[src/rtl/pop_counter.sv]
// rtl/pop_counter.sv - per dest/VC counters of words popped from the D0/D1 output FIFOs
// Counters are read back through a req/idx/valid handshake that only opens while idle.
module pop_counter #(
    parameter int data_width  = 6,
    parameter int count_width = 5
) (
    input  logic                   clk,
    input  logic                   reset,
    input  logic                   D0_pop,
    input  logic                   D1_pop,
    input  logic                   D0_empty,
    input  logic                   D1_empty,
    input  logic [data_width-1:0]  data_out_D0,
    input  logic [data_width-1:0]  data_out_D1,
    input  logic                   idle,
    input  logic                   clr,
    input  logic                   req,
    input  logic [1:0]             idx,
    output logic [count_width-1:0] data,
    output logic                   valid,
    output logic                   sat
);

    typedef enum logic {COUNT, READ} state_t;

    localparam logic [count_width-1:0] CNT_MAX = '1;

    state_t                 state;
    logic [count_width-1:0] cnt [4];
    logic [3:0]             inc;
    logic [3:0]             at_max;
    logic                   pop0;
    logic                   pop1;

    assign pop0 = D0_pop & ~D0_empty;
    assign pop1 = D1_pop & ~D1_empty;

    // D0 and D1 always map to different counters, so both pops can land in one cycle.
    always_comb begin
        inc = '0;
        if (pop0) inc[{1'b0, data_out_D0[data_width-1]}] = 1'b1;
        if (pop1) inc[{1'b1, data_out_D1[data_width-1]}] = 1'b1;
    end

    always_comb begin
        at_max = '0;
        for (int i = 0; i < 4; i++) at_max[i] = (cnt[i] == CNT_MAX);
    end

    always_ff @(posedge clk or negedge reset) begin
        if (!reset) begin
            for (int i = 0; i < 4; i++) cnt[i] <= '0;
            sat <= 1'b0;
        end else if (clr) begin
            for (int i = 0; i < 4; i++) cnt[i] <= '0;
            sat <= 1'b0;
        end else begin
            for (int i = 0; i < 4; i++) begin
                if (inc[i] && !at_max[i]) cnt[i] <= cnt[i] + 1'b1;
            end
            if (|(inc & at_max)) sat <= 1'b1;
        end
    end

    // Readout samples the registered counters, so a same-edge pop shows up one cycle later.
    always_ff @(posedge clk or negedge reset) begin
        if (!reset) begin
            state <= COUNT;
            data  <= '0;
            valid <= 1'b0;
        end else begin
            case (state)
                COUNT: begin
                    valid <= 1'b0;
                    if (req && idle) begin
                        state <= READ;
                        data  <= cnt[idx];
                        valid <= 1'b1;
                    end
                end
                READ: begin
                    if (req) begin
                        data  <= cnt[idx];
                        valid <= 1'b1;
                    end else begin
                        valid <= 1'b0;
                        state <= COUNT;
                    end
                end
                default: begin
                    state <= COUNT;
                    valid <= 1'b0;
                end
            endcase
        end
    end

endmodule

[config.mk]
export PLATFORM = ihp-sg13g2
export DESIGN_NAME = pop_counter
export DESIGN_NICKNAME = d
export VERILOG_FILES = /design/src/rtl/pop_counter.sv
export SDC_FILE = /design/constraint.sdc
export NUM_CORES = 1
export LEC_CHECK = 0
export BUFFER_PORTS_ARGS = -buffer_cell sg13g2_buf_2
export CAP_MARGIN = 20
export CORE_MARGIN = 20
export CORE_UTILIZATION = 35
export CTS_CLUSTER_SIZE = 6
export DETAILED_ROUTE_END_ITERATION = 6
export SLEW_MARGIN = 20
export SYNTH_ARGS = -nofsm -noshare
export SYNTH_HDL_FRONTEND = slang
export SYNTH_SLANG_ARGS = --single-unit
[constraint.sdc]
create_clock -name clk -period 1.05 [get_ports clk]
set_clock_uncertainty 0.15 [all_clocks]
set_input_delay 0.0525 -clock clk [delete_from_list [all_inputs] [get_ports clk]]
set_output_delay 0.0525 -clock clk [all_outputs]
set_load 0.02 [all_outputs]
==> impl_metrics.json <==
{
  "drt_iter0_drc": 34,
  "wl_metal4_um": 179,
  "yosys-top-cells-area": "dfrbpq_1, mux4_1, mux2_1",
  "rsz0062_at_grt": "no",
  "hold_violations": 0,
  "hold_path.class": "input pin to flop",
  "ant_nets": 0,
  "drive_gt1_frac": 0.2193,
  "cts_tree": "done",
  "maxSlewHeadroom": 0.9142,
  "grt_pass1_vias": 1164,
  "period_needed_ps": 994.0,
  "worst_slack_ps": 55.96,
  "crit_buf_inv": 0,
  "clock_path_buffers": 2,
  "path_class": "flop to flop",
  "path_cells": "nand4_1, or2_1, a21o_1, a21oi_1",
  "maxCapViolations": 0,
  "core-area_um2": 6782,
  "ir_drop_mv": 4.809,
  "cpLargestDelayFamily": "simple AND/OR/NAND/NOR gates",
  "first_pass_iters": 4,
  "antenna_cells": 0,
  "vias": 1132,
  "worst_slew_pin_slew_ps": 215.0,
  "path_clk_slew_ps": 50,
  "htreeDepth": 2,
  "grt_first_pass_wirelength_mm": 7.538,
  "grt_usage": 0.04348,
  "yosys.area.top_type": "dfrbpq_1",
  "drc": 0,
  "ios": 30,
  "routed_wl_mm": 4.916,
  "pre_cts_ws_ps": 16.01,
  "seq_area_frac_synth": 0.5141,
  "dp_cells": 174,
  "crit_fanout": 4,
  "syn_to_final_growth_pct": 18.97,
  "status": "completed",
  "cellLeakagePower_nw": 244.9,
  "initial_core_util": 0.3793,
  "fillers": 408,
  "overflow": 0,
  "syn_area_um2": 2573,
  "die_h_um": 125.7,
  "grt_max_degree": 9,
  "drv_fanout": 0,
  "ys_ff_latch": 27,
  "portBuffers": 19,
  "netlist-cell-type-count": 26,
  "worstRegToRegCells": 4,
  "clk_latency_ps": 200,
  "syn-num-nets": 164,
  "vias_per_cell": 6.053,
  "whs_path_depth": 5,
  "nets": 211,
  "clock-sinks": 27,
  "setup_viol_count_final": 0,
  "cp.arrival_ps": 920,
  "hpwl_mm": 3.828,
  "startpoint_type": "flop",
  "drv_slew": 0,
  "post-route-period-util": 0.9467,
  "clockRootBuffer": "buf_4",
  "antenna_found_initial": 0,
  "wl_metal2_mm": 2.613,
  "dieArea_um2": 15810,
  "post_drt_wl_per_cell_um": 26.29,
  "crit_required_ps": 970,
  "crit_slowest_cell": "dfrbpq_2",
  "taps": 0,
  "syn_avg_cell_area_um2": 18.25,
  "endpoint_kind": "flop",
  "final_cell_mix": "dfrbpq_1, buf_2, nor2_1",
  "rows": 21,
  "gp_congestion": 0.5072,
  "synthesis.instances": 141,
  "cpPeakStageDelay_ps": 220,
  "cts-buffers-inserted": 5,
  "yosys_warnings": 1,
  "yosysTopAreaCellShare": 0.5141,
  "tns_ps": 0,
  "max_freq_mhz": 1006,
  "stdcell_count": 187,
  "metal3_length_mm": 2.123,
  "powerDensity_nw_per_um2": 634.4,
  "die_x_um": 125.7,
  "path_depth": 4
}
metrics by stage:
step	instance area, µm²	power, mW	utilization	hold slack (ps)
2_1_floorplan	2573	1.504	-	-0.4917
3_3_place_gp	2850	1.553	0.4203	62.23
3_5_place_dp	2850	1.559	0.4203	65.04
4_1_cts	3017	1.947	0.4449	10.99
5_1_grt	3061	2.003	0.4513	23.36
6_report	3061	1.942	0.4513	17.77
power breakdown:
| group | switching, mW | total, mW | internal (mW) |
|---|---|---|---|
| Combinational | 0.0679 | 0.140 | 0.0719 |
| Clock | 0.210 | 0.389 | 0.179 |
| Sequential | 0.00589 | 1.41 | 1.41 |
| Total | 0.284 | 1.94 | 1.66 |
layout make-up:
| type | count | area (µm²) | share of cell area |
|---|---|---|---|
| multi-input cells | 101 | 1203 | 0.3930 |
| repair buffers | 46 | 413.7 | 0.1352 |
| clock inverters | 1 | 5.443 | 0.001778 |
| clock buffers | 5 | 72.58 | 0.02371 |
| flip-flops and latches | 27 | 1328 | 0.4339 |
| inverters | 7 | 38.10 | 0.01245 |
cells in the mapped netlist, drive strengths merged:
library cell and number:
nor4 3, nand2 6, a21o 1, o21ai 6, or2 2, and4 2
or4 2, nor2 20, nor3 10, dfrbpq 27, inv 7, nand4 1
nor2b 7, mux2 9, mux4 5, buf 6, and2 2, xnor2 2
a21oi 9, nand2b 4, nand3 6, and3 1, a221oi 1, nand3b 2
state kept, by name (all words and copies together), names as in the netlist:
register and count:
sat 1, state 1, data 5, cnt 20
metal layers:
metal / GRT usage / part of all wire
Metal4: 0.001194 / 0.036
Metal2: 0.1108 / 0.53
Metal3: 0.06755 / 0.43
Metal5: 0 / 0
worst register-to-register path: cells and delay by family, from the launching register on:
kind	cells	stage delay [ps]
and+or+nand+nor	2	320
AOI/OAI and AO/OA	2	180
DFF	1	220
logic make-up (layout without fill, tap and decap cells):
logic type	after synthesis	count (layout)	share of synthesized area
compound gates	17	17	0.06770
mux	14	14	0.1375
xor+xnor	2	2	0.01128
flops	27	27	0.5141
buf+inv	13	59	0.03244
simple gates	68	68	0.2370
path summary, 6_finish.rpt:
kind                         start  slack (ps)      end
min in group asynchronous    reset         310  cnt[11]
max                        cnt[19]          60      sat
min                         D1_pop          20   cnt[8]
min reg2reg                data[1]         170  data[1]
max in group asynchronous    reset         160    state
max reg2reg                cnt[19]          60      sat
repair_timing:
| action | 4_1_cts | 5_1_grt |
|---|---|---|
| hold endpoints to repair | 15 | 0 |
| endpoints found under the setup margin | 1 | 10 |
| setup buffers | 0 | 3 |
| pin swaps | 0 | 4 |
| gates resized for setup | 1 | 11 |
| hold buffers | 5 | 0 |
(Power assumes the default switching activity.)
